===== src/rtl/alu_reservation_station.sv =====
// Reservation-station bank for the ALU: holds issued instructions, snoops the CDB
// for pending operands, and presents the lowest-index ready entry to the ALU.
module alu_reservation_station #(
    parameter int unsigned DEPTH    = 4,
    parameter logic [7:0]  TAG_BASE = 8'd1,
    parameter int unsigned OP_W     = 5
) (
    input  logic              clk,
    input  logic              rst,
    input  logic              issue_valid,
    output logic              issue_ready,
    output logic [7:0]        issue_tag,
    input  logic [OP_W-1:0]   issue_op,
    input  logic [7:0]        issue_qj,
    input  logic [7:0]        issue_qk,
    input  logic [31:0]       issue_vj,
    input  logic [31:0]       issue_vk,
    input  logic [40:0]       cdb,
    output logic              fu_valid,
    input  logic              fu_ready,
    output logic [OP_W-1:0]   fu_op,
    output logic [31:0]       fu_a,
    output logic [31:0]       fu_b,
    output logic [7:0]        fu_tag
);

    localparam int unsigned IDX_W  = (DEPTH > 1) ? $clog2(DEPTH) : 1;
    localparam int unsigned TAG_W  = 8;
    localparam int unsigned DATA_W = 32;

    logic              cdb_valid;
    logic [TAG_W-1:0]  cdb_tag;
    logic [DATA_W-1:0] cdb_data;

    assign cdb_valid = cdb[40];
    assign cdb_tag   = cdb[39:32];
    assign cdb_data  = cdb[31:0];

    logic [DEPTH-1:0]  busy;
    logic [OP_W-1:0]   op_q [DEPTH];
    logic [TAG_W-1:0]  qj_q [DEPTH];
    logic [TAG_W-1:0]  qk_q [DEPTH];
    logic [DATA_W-1:0] vj_q [DEPTH];
    logic [DATA_W-1:0] vk_q [DEPTH];

    logic [DEPTH-1:0]  ready;
    logic [IDX_W-1:0]  free_idx;
    logic              free_found;
    logic [IDX_W-1:0]  sel_idx;
    logic              issue_fire;
    logic              dispatch_fire;

    logic [TAG_W-1:0]  fwd_qj;
    logic [TAG_W-1:0]  fwd_qk;
    logic [DATA_W-1:0] fwd_vj;
    logic [DATA_W-1:0] fwd_vk;

    // Ready entries and lowest-index free/ready selection from registered state
    always_comb begin
        ready      = '0;
        free_found = 1'b0;
        free_idx   = '0;
        sel_idx    = '0;
        for (int i = 0; i < int'(DEPTH); i++) begin
            ready[i] = busy[i] && (qj_q[i] == '0) && (qk_q[i] == '0);
        end
        for (int i = int'(DEPTH) - 1; i >= 0; i--) begin
            if (!busy[i]) begin
                free_found = 1'b1;
                free_idx   = IDX_W'(i);
            end
            if (ready[i]) begin
                sel_idx = IDX_W'(i);
            end
        end
    end

    assign issue_ready   = free_found;
    assign issue_tag     = free_found ? (TAG_BASE + TAG_W'(free_idx)) : '0;
    assign fu_valid      = |ready;
    assign fu_op         = op_q[sel_idx];
    assign fu_a          = vj_q[sel_idx];
    assign fu_b          = vk_q[sel_idx];
    assign fu_tag        = TAG_BASE + TAG_W'(sel_idx);
    assign issue_fire    = issue_valid && free_found;
    assign dispatch_fire = fu_valid && fu_ready;

    // Operand forwarding from a CDB broadcast landing in the issue cycle
    always_comb begin
        fwd_qj = issue_qj;
        fwd_vj = issue_vj;
        fwd_qk = issue_qk;
        fwd_vk = issue_vk;
        if (cdb_valid && (issue_qj != '0) && (issue_qj == cdb_tag)) begin
            fwd_qj = '0;
            fwd_vj = cdb_data;
        end
        if (cdb_valid && (issue_qk != '0) && (issue_qk == cdb_tag)) begin
            fwd_qk = '0;
            fwd_vk = cdb_data;
        end
    end

    // Issue only targets a free entry, so snoop/dispatch/issue never collide
    always_ff @(posedge clk) begin
        if (!rst) begin
            busy <= '0;
            for (int i = 0; i < int'(DEPTH); i++) begin
                qj_q[i] <= '0;
                qk_q[i] <= '0;
            end
        end else begin
            for (int i = 0; i < int'(DEPTH); i++) begin
                if (busy[i] && cdb_valid && (qj_q[i] != '0) && (qj_q[i] == cdb_tag)) begin
                    qj_q[i] <= '0;
                    vj_q[i] <= cdb_data;
                end
                if (busy[i] && cdb_valid && (qk_q[i] != '0) && (qk_q[i] == cdb_tag)) begin
                    qk_q[i] <= '0;
                    vk_q[i] <= cdb_data;
                end
            end
            if (dispatch_fire) begin
                busy[sel_idx] <= 1'b0;
            end
            if (issue_fire) begin
                busy[free_idx] <= 1'b1;
                op_q[free_idx] <= issue_op;
                qj_q[free_idx] <= fwd_qj;
                qk_q[free_idx] <= fwd_qk;
                vj_q[free_idx] <= fwd_vj;
                vk_q[free_idx] <= fwd_vk;
            end
        end
    end

endmodule


===== config.mk =====
export PLATFORM = ihp-sg13g2
export DESIGN_NAME = alu_reservation_station
export DESIGN_NICKNAME = d
export VERILOG_FILES = /design/src/rtl/alu_reservation_station.sv
export SDC_FILE = /design/constraint.sdc
export NUM_CORES = 1
export LEC_CHECK = 0
export BUFFER_PORTS_ARGS = -buffer_cell sg13g2_buf_1
export CAP_MARGIN = 40
export CORE_MARGIN = 24
export CORE_UTILIZATION = 45
export DETAILED_ROUTE_END_ITERATION = 10
export SLEW_MARGIN = 20
export SYNTH_ARGS = -nofsm -noshare
export SYNTH_HDL_FRONTEND = slang
export SYNTH_SLANG_ARGS = --single-unit

===== constraint.sdc =====
create_clock -name clk -period 1.8 [get_ports clk]
set_input_delay 0.18 -clock clk [delete_from_list [all_inputs] [get_ports clk]]
set_output_delay 0.18 -clock clk [all_outputs]
set_load 0.01 [all_outputs]

==> results of run 1 <==
[worst max-delay path, stage by stage, from the launching register on]
cell and delay [ns]:
dfrbpq_1 0.18, nor4_2 0.18, and4_1 0.24, and2_2 0.14
nor4_2 0.06, buf_2 0.09, buf_8 0.09, buf_1 0.10
buf_8 0.09, a221oi_1 0.15, o21ai_1 0.08, buf_2 0.10
[flip-flops by register name, indices dropped and copies added, names as in the netlist]
| signal | flops |
|---|---|
| qj_q | 32 |
| qk_q | 32 |
| op_q | 20 |
| vk_q | 128 |
| vj_q | 128 |
| busy | 4 |
[final timing paths]
kind / from / endpoint / cells after the start
max: qj_q[2][5] / fu_a[26] / 11
min: issue_vk[31] / vk_q[3][31] / 3
max reg2reg: qk_q[3][7] / vk_q[3][21] / 7
min reg2reg: vk_q[1][5] / vk_q[1][5] / 2
[power groups by stage]
stage | Combinational, W | Clock, W | Sequential [W]
2_1_floorplan | 0.00195 | 0 | 0.0123
3_3_place_gp | 0.00282 | 0 | 0.0124
6_report | 0.00315 | 0.00700 | 0.0124
4_1_cts | 0.00305 | 0.00701 | 0.0124
3_5_place_dp | 0.00289 | 0 | 0.0125
5_1_grt | 0.00348 | 0.00729 | 0.0125
[layout make-up]
type / instances / area [um^2] / share of cell area [%]
Multi-Input combinational cell: 1244 / 13900 / 31.89
Tie cell: 354 / 2569 / 5.893
Clock buffer: 57 / 2586 / 5.930
Inverter: 240 / 1306 / 2.996
Timing Repair Buffer: 572 / 6345 / 14.55
Sequential cell: 344 / 16890 / 38.74
[what timing repair did]
action                     CTS  global route
hold buffers                 0             0
setup endpoints to repair   73           114
setup buffers               19            19
pin swaps                   40            30
gates resized for setup    162            55
[layout by cell type (no fill, tap or decap), types with 59 or more instances in the layout]
master / count
a221oi_1: 227
a22oi_1: 106
and3_1: 66
buf_1: 297
buf_16: 72
buf_2: 157
buf_8: 65
dfrbpq_1: 322
inv_1: 240
nand3b_1: 64
nor2_1: 173
o21ai_1: 235
tiehi: 344
xor2_1: 59
[kinds of logic after synthesis]
group,after synthesis
muxes,21
other,2
AOI/OAI and AO/OA,651
buffers and inverters,473
DFF,344
xor gates and xnor gates,75
and+or+nand+nor,497
[per-layer routing]
metal | vias to the layer above | track usage [%]
Metal1 | 8798 | -
Metal2 | 8589 | 27.50
Metal3 | 716 | 18.53
Metal4 | 11 | 0.3975
Metal5 | - | 0
[stage by stage]
step	hold slack [ns]	total power [W]	utilization (%)
after floorplan	0.2771	0.01423	-
final	0.1246	0.02257	56.75
after CTS	0.07859	0.02248	56.08
after global routing	0.08307	0.02328	56.75
after detailed placement	0.2896	0.01536	51.48
after global placement	0.2860	0.01525	51.48
==> out/metrics.csv, run 1 <==
metric,value,unit
status,finished with violations,
failing checks,negative setup slack,
DRT antenna net count,0,
largest net degree at the start of global routing,9,
Crit Path Max Fanout,7,
Crit Path Category,reg -> out,
RSZ-0062 raised after global routing,yes,
Die ar.,106700,um^2
CP arrival,1.80,ns
largest family of logic cells by synthesized area,compound AO/OA/AOI/OAI gates,
Post-route DRC,0,
Final Cell Area,43600,um^2
PwrDens,517.7,nW/um^2
Boundary Pins,217,
vias per cell,6.444,
Cells after DPL,2719,
clock tree buffer depth,3,
Non-Filler Instances,2811,
Syn. warnings,1,
root buf cell,buf_16,
share of power burned in registers,55.1,%
Yosys top cell area share,48.25,%
WL Metal2,47.12,mm
Metal3 routed WL,43.27,mm
pins over their fanout limit,0,
Final Skew,0.008828,ns
compound-cell area share of the yosys netlist,21.52,%
initial core utilization,45.47,%
first-pass iteration count of the detailed router,5,
n_diodes,0,
Iteration-0 DRC Markers,1288,
total clock sinks,344,
post-layout min period,1.984,ns
post-synthesis mux area share,1.091,%
clock network power share,31.0,%
placement-stage cell area,39540,um^2
post-DR wirelength/cell,33.89,um
XOR/XNOR Fraction of Synth Area,3.117,%
maximum VDD drop,0.02497,V
GRT Residual Overflow,0,
top sig layer,Metal5,
Synth Register Bits,344,
maxcap violations,0,
CTS H-tree depth,3,
switching share of power,20.44,%
Synth Instances,2063,
TritonCTS clock tree,built,
"Req. time, crit path",1.62,ns
Setup-failing EPs final,69,
Layout Nets,2938,
top_reg_cell synth,dfrbpq_1,
Core ar.,76820,um^2
Chip Height,326.6,um
Pint,0.01796,W
final hold vios,0,
most common cell in the synthesized netlist,dfrbpq_1,
synth top area cells,"dfrbpq_1 (48%), a221oi_1 (9.4%), o21ai_1 (6.1%)",
"Distinct cells, synth",36,
final setup margin,-0.1839,ns
Psw,0.004614,W
final RePlAce weighted congestion,0.5271,
Max-slew headroom,85.18,%
die width,326.6,um
Comb pwr share,13.9,%
flop2flop setup slack,0.16,ns
IO buf count,206,
Worst Hold Class,in -> reg,
CP endpoint kind,output pin,
first-pass GRT wire length,140.2,mm
Area growth syn-to-layout,24.81,%
post-place setup slack,-0.08091,ns
vias,18110,
Slew Limit Fails,0,
fillers,4128,
Worst setup SP type,register,
# Taps,0,
setup_tns,-8.248,ns
Metal4 WL post-DR,4.804,mm
Global Route Usage Sum,11.38,%
actual slew at the worst max-slew pin,0.3715,ns
leak pwr,2380,nW
Simple-Gate Fraction of Synth Area,13.42,%
cts bufs inserted,52,
Rows,73,
"Avg Cell Area, Syn",16.93,um^2
crit share post-route,110.2,%
Post-synth top cells,"dfrbpq_1 (344), inv_1 (240), o21ai_1 (235)",
WL final,95.26,mm
Final HPWL DP,73.80,mm
Mapped Area,34930,um^2
"Seq/Total Area, Yosys",48.25,%
share of layout cells above drive strength 1,14.91,%
"Clk pin slew, worst setup/hold paths",0.03,ns
Synth area leader,dfrbpq_1,
vias in the first global route,18050,
clock latency on the worst-skew pair,0.28,ns
initial antenna violation count,1,
fmax,0.5041,GHz
(Power assumes the default switching activity.)
==> inputs of run 2 (changes only) <==
Settings changed: PLACE_DENSITY set to 0.76.
==> out/metrics.csv, run 2 (synthesized netlist as in run 1, its figures left out) <==
metric,value,unit
Final HPWL DP,74.31,mm
initial antenna violation count,0,
initial core utilization,45.47,%
flop2flop setup slack,0.16,ns
Largest regs,"vj_q: 128 flops, vk_q: 128 flops",
Final Cell Area,44160,um^2
Iteration-0 DRC Markers,1675,
IO buf count,206,
Non-Filler Instances,2822,
post-layout min period,2.045,ns
Worst Hold End,qk_q[2][5],
top sig layer,Metal5,
Metal3 routed WL,40.91,mm
GRT Residual Overflow,0,
Worst Hold Class,in -> reg,
status,finished with violations,
Cells after DPL,2710,
Slew Limit Fails,0,
# Taps,0,
placement-stage cell area,39460,um^2
Hold Crit Depth,3,
CP bufs+invs,6,
Final Skew,0.01189,ns
Core ar.,76820,um^2
maximum VDD drop,0.03128,V
vias,18690,
CTS H-tree depth,3,
"Slowest-stage cell, CP",dfrbpq_1,
Layout Nets,2949,
Critical R2R Capture,vk_q[2][14],
CP arrival,1.86,ns
pins over their fanout limit,0,
actual slew at the worst max-slew pin,0.3998,ns
n_diodes,0,
Setup-failing EPs final,69,
clock latency on the worst-skew pair,0.28,ns
die width,326.6,um
Boundary Pins,217,
maxcap violations,0,
critical path's top delay family,buffers and inverters,
Crit Path Max Fanout,7,
PwrDens,513.7,nW/um^2
CP endpoint kind,output pin,
"Req. time, crit path",1.62,ns
Crit Path Category,reg -> out,
vias per cell,6.621,
root buf cell,buf_16,
failing checks,negative setup slack,
hold slack,0.1256,ns
Area growth syn-to-layout,26.41,%
post-DR wirelength/cell,34.19,um
DRT antenna net count,0,
final hold vios,0,
first-pass GRT wire length,141.7,mm
largest net degree at the start of global routing,9,
Chip Height,326.6,um
total clock sinks,344,
fmax,0.4891,GHz
"commonest non-fill, non-tap cells in the layout","tiehi (344), dfrbpq_1 (325), buf_1 (293)",
"Clk pin slew, worst setup/hold paths",0.03,ns
leak pwr,2375,nW
TritonCTS clock tree,built,
Die ar.,106700,um^2
Max-slew headroom,84.05,%
WL final,96.49,mm
CP cell instances,nor4_2 > and4_1 > buf_2 > a22oi_1 > buf_2 > buf_16 > buf_16 > buf_16 > and3_1 > a221oi_1 > o21ai_1 > buf_2,
crit-path max cell delay,0.21,ns
first-pass iteration count of the detailed router,5,
post-place setup slack,-0.08092,ns
cts bufs inserted,52,
Worst R2R Path Depth,7,
clock tree buffer depth,3,
crit share post-route,113.6,%
vias in the first global route,18100,
Post-route DRC,0,
final setup margin,-0.2447,ns
"commonest non-fill, non-tap cell in the layout",tiehi,
hold_buf cts,0,
Rows,73,
final RePlAce weighted congestion,0.5260,
Crit Reg-Reg Startpoint,busy[1],
Metal4 WL post-DR,7.388,mm
Worst Hold Launch,issue_qk[5],
Worst setup SP type,register,
Global Route Usage Sum,11.48,%
WL Metal2,48.04,mm
share of layout cells above drive strength 1,15.31,%
RSZ-0062 raised after global routing,yes,
run 2: layout make-up:
cell class | count | area, um^2
Multi-Input combinational cell | 1244 | 13900
Tie cell | 354 | 2569
Clock buffer | 57 | 2586
Fill cell | 4003 | 32660
Sequential cell | 344 | 16890
Timing Repair Buffer | 583 | 6913
Inverter | 240 | 1306
run 2: worst max-delay path by stage:
| stage | start | to | slack [ns] | depth (start not counted) |
|---|---|---|---|---|
| final | qj_q[1][7] | fu_b[18] | -0.24 | 12 |
| after global routing | qk_q[1][1] | fu_a[24] | -0.38 | 11 |
| after CTS | qj_q[1][3] | fu_a[17] | -0.24 | 11 |
| after detailed placement | qj_q[3][2] | fu_a[27] | -0.08 | 9 |
| after global placement | qj_q[3][2] | fu_b[29] | -0.06 | 9 |
| after floorplan | qj_q[2][6] | fu_a[23] | 0.35 | 10 |
run 2: per-stage QoR:
stage          TNS (ns)  util (%)  total power, W
2_1_floorplan         0         -         0.01423
3_3_place_gp     -1.737     51.37         0.01522
3_5_place_dp     -2.325     51.37         0.01538
4_1_cts          -16.52     56.49         0.02249
5_1_grt          -22.17     57.48         0.02336
6_report         -12.08     57.48         0.02269
run 2: worst reg2reg max path, delay by kind of cell (launching register included):
| family | cells | stage delay [ns] |
|---|---|---|
| simple gates | 3 | 0.44 |
| buf+inv | 2 | 0.37 |
| compound gates | 2 | 0.41 |
| flops | 1 | 0.28 |
run 2: layer usage:
metal	up-vias	track usage [%]
Metal1	8812	-
Metal2	8803	28.82
Metal3	1060	17.57
Metal4	10	0.7434
Metal5	-	0
run 2: report_power, final:
group          total (W)  switching, W  internal, W
registers         0.0124      0.000555       0.0119
clock network    0.00699       0.00238      0.00460
logic            0.00325       0.00173      0.00152
run 2: what timing repair did:
item                                    4_1_cts  5_1_grt
gates cloned                                  0        0
resized for setup                           163       97
setup buffers                                48       19
pin swaps                                    54       46
endpoints found under the setup margin       71      115
==> inputs of run 3 (changes only) <==
--- a/config.mk
+++ b/config.mk
@@ -10,5 +10,5 @@
 export CORE_MARGIN = 24
-export CORE_UTILIZATION = 45
+export CORE_UTILIZATION = 55
 export DETAILED_ROUTE_END_ITERATION = 10
-export PLACE_DENSITY = 0.76
+export PLACE_DENSITY = 0.88
 export SLEW_MARGIN = 20
--- a/constraint.sdc
+++ b/constraint.sdc
@@ -3,2 +3,2 @@
 set_output_delay 0.18 -clock clk [all_outputs]
-set_load 0.01 [all_outputs]
+set_load 0.005 [all_outputs]
==> out/metrics.csv, run 3 (synthesized netlist as in run 1, its figures left out) <==
metric,value,unit
status,finished with violations,
failing checks,negative setup slack,
Final Skew,0.01320,ns
final RePlAce weighted congestion,0.5416,
fillers,2602,
Final HPWL DP,72.33,mm
initial antenna violation count,0,
"commonest non-fill, non-tap cells in the layout","tiehi (344), buf_1 (339), dfrbpq_1 (337)",
Final Util,68.70,%
maximum VDD drop,0.007777,V
Largest regs,"vj_q: 128 flops, vk_q: 128 flops",
Worst Hold End,qk_q[2][2],
crit share post-route,131.9,%
crit-path max cell delay,0.36,ns
CP arrival,2.19,ns
first-pass GRT wire length,144.6,mm
final hold vios,0,
# Taps,0,
Rows,66,
DRT antenna net count,0,
critical path's top delay family,simple AND/OR/NAND/NOR gates,
vias,20320,
Worst setup SP type,register,
largest net degree at the start of global routing,9,
Worst Hold Class,in -> reg,
CP bufs+invs,5,
clock latency on the worst-skew pair,0.33,ns
Worst R2R Path Depth,8,
flop2flop setup slack,-0.05,ns
cts bufs inserted,52,
Chip Height,300.0,um
Setup-failing EPs final,76,
IO buf count,206,
share of layout cells above drive strength 1,12.89,%
maxcap violations,0,
register area,16860,um^2
post-DR wirelength/cell,36.93,um
RSZ-0062 raised after global routing,yes,
hold slack,0.09291,ns
Worst Hold Launch,issue_qk[2],
area of the multi-input gates,13900,um^2
Layout Nets,2936,
root buf cell,buf_8,
post-layout min period,2.373,ns
Crit Path Max Fanout,8,
leak pwr,1614,nW
PwrDens,514.4,nW/um^2
vias in the first global route,18420,
fmax,0.4213,GHz
"Req. time, crit path",1.62,ns
Slew Limit Fails,0,
Crit Path Category,reg -> out,
Post-route DRC,0,
CP endpoint kind,output pin,
initial core utilization,55.56,%
Max-slew headroom,79.49,%
TritonCTS clock tree,built,
Boundary Pins,217,
Critical R2R Capture,vj_q[1][11],
die width,300.0,um
vias per cell,7.234,
"commonest non-fill, non-tap cell in the layout",tiehi,
Iteration-0 DRC Markers,2655,
Area growth syn-to-layout,23.64,%
Global Route Usage Sum,13.96,%
n_diodes,0,
Crit Reg-Reg Startpoint,busy[1],
final setup margin,-0.5735,ns
clock tree buffer depth,3,
GRT Residual Overflow,0,
Core ar.,62870,um^2
Hold Crit Depth,3,
total clock sinks,344,
CTS H-tree depth,3,
"Clk pin slew, worst setup/hold paths",0.03,ns
Die ar.,90010,um^2
first-pass iteration count of the detailed router,5,
CP cell instances,nor4_2 > nand2_2 > or3_1 > nor4_2 > buf_8 > buf_1 > buf_2 > buf_8 > a221oi_1 > o21ai_1 > buf_2,
WL final,103.7,mm
pins over their fanout limit,0,
actual slew at the worst max-slew pin,0.5143,ns
"Slowest-stage cell, CP",nor4_2,
## run 3: area by class of cell
cell class | count | area share, %
inverters | 240 | 3.025
repair buffers | 570 | 14.27
multi-input cells | 1244 | 32.18
flip-flops and latches | 344 | 39.05
clock buffers | 57 | 5.533
tie cells | 354 | 5.949
## run 3: worst max-delay path by stage
| stage | start | to | slack (ns) | cells after the start |
|---|---|---|---|---|
| after floorplan | qj_q[2][6] | fu_a[23] | 0.38 | 10 |
| after global placement | cdb[35] | vj_q[1][16] | -0.07 | 9 |
| after detailed placement | qj_q[2][1] | fu_b[5] | -0.24 | 10 |
| after CTS | qj_q[2][4] | fu_b[2] | -0.30 | 11 |
| after global routing | qj_q[3][7] | fu_b[14] | -0.61 | 11 |
| final | qj_q[3][0] | fu_b[8] | -0.57 | 11 |
## run 3: worst min-delay path, stage by stage
cell and delay (ns):
buf_1 0.11, nand2_1 0.05, o21ai_1 0.04
## run 3: what timing repair did
action                     CTS  global route
cloned                       0             0
setup endpoints to repair   73           182
hold buffers                 0             0
setup buffers               21            19
resized for setup          127            74
pin swaps                   37            39
## run 3: metal layers
layer / GRT usage (%) / vias to the layer above / wire length, um
Metal2: 35.31 / 9382 / 46270
Metal3: 19.81 / 2084 / 40880
Metal4: 2.565 / 60 / 16210
Metal5: 0.04216 / - / 361
Metal1: - / 8793 / -
## run 3: stage by stage
stage          std cells  setup TNS, ns  power (W)  setup WS [ns]  area, um^2
2_1_floorplan       2415              0    0.01415         0.3845       37490
3_3_place_gp        2715         -1.430    0.01511       -0.07428       39270
3_5_place_dp        2716         -8.831    0.01530        -0.2384       39270
4_1_cts             2793         -15.79    0.02187        -0.2989       42610
5_1_grt             2809         -37.83    0.02279        -0.6105       43190
6_report            2809         -31.99    0.02222        -0.5735       43190
## run 3: where the power goes
group / switching, W / internal (W)
clock network: 0.00236 / 0.00422
logic: 0.00173 / 0.00142
registers: 0.000600 / 0.0119
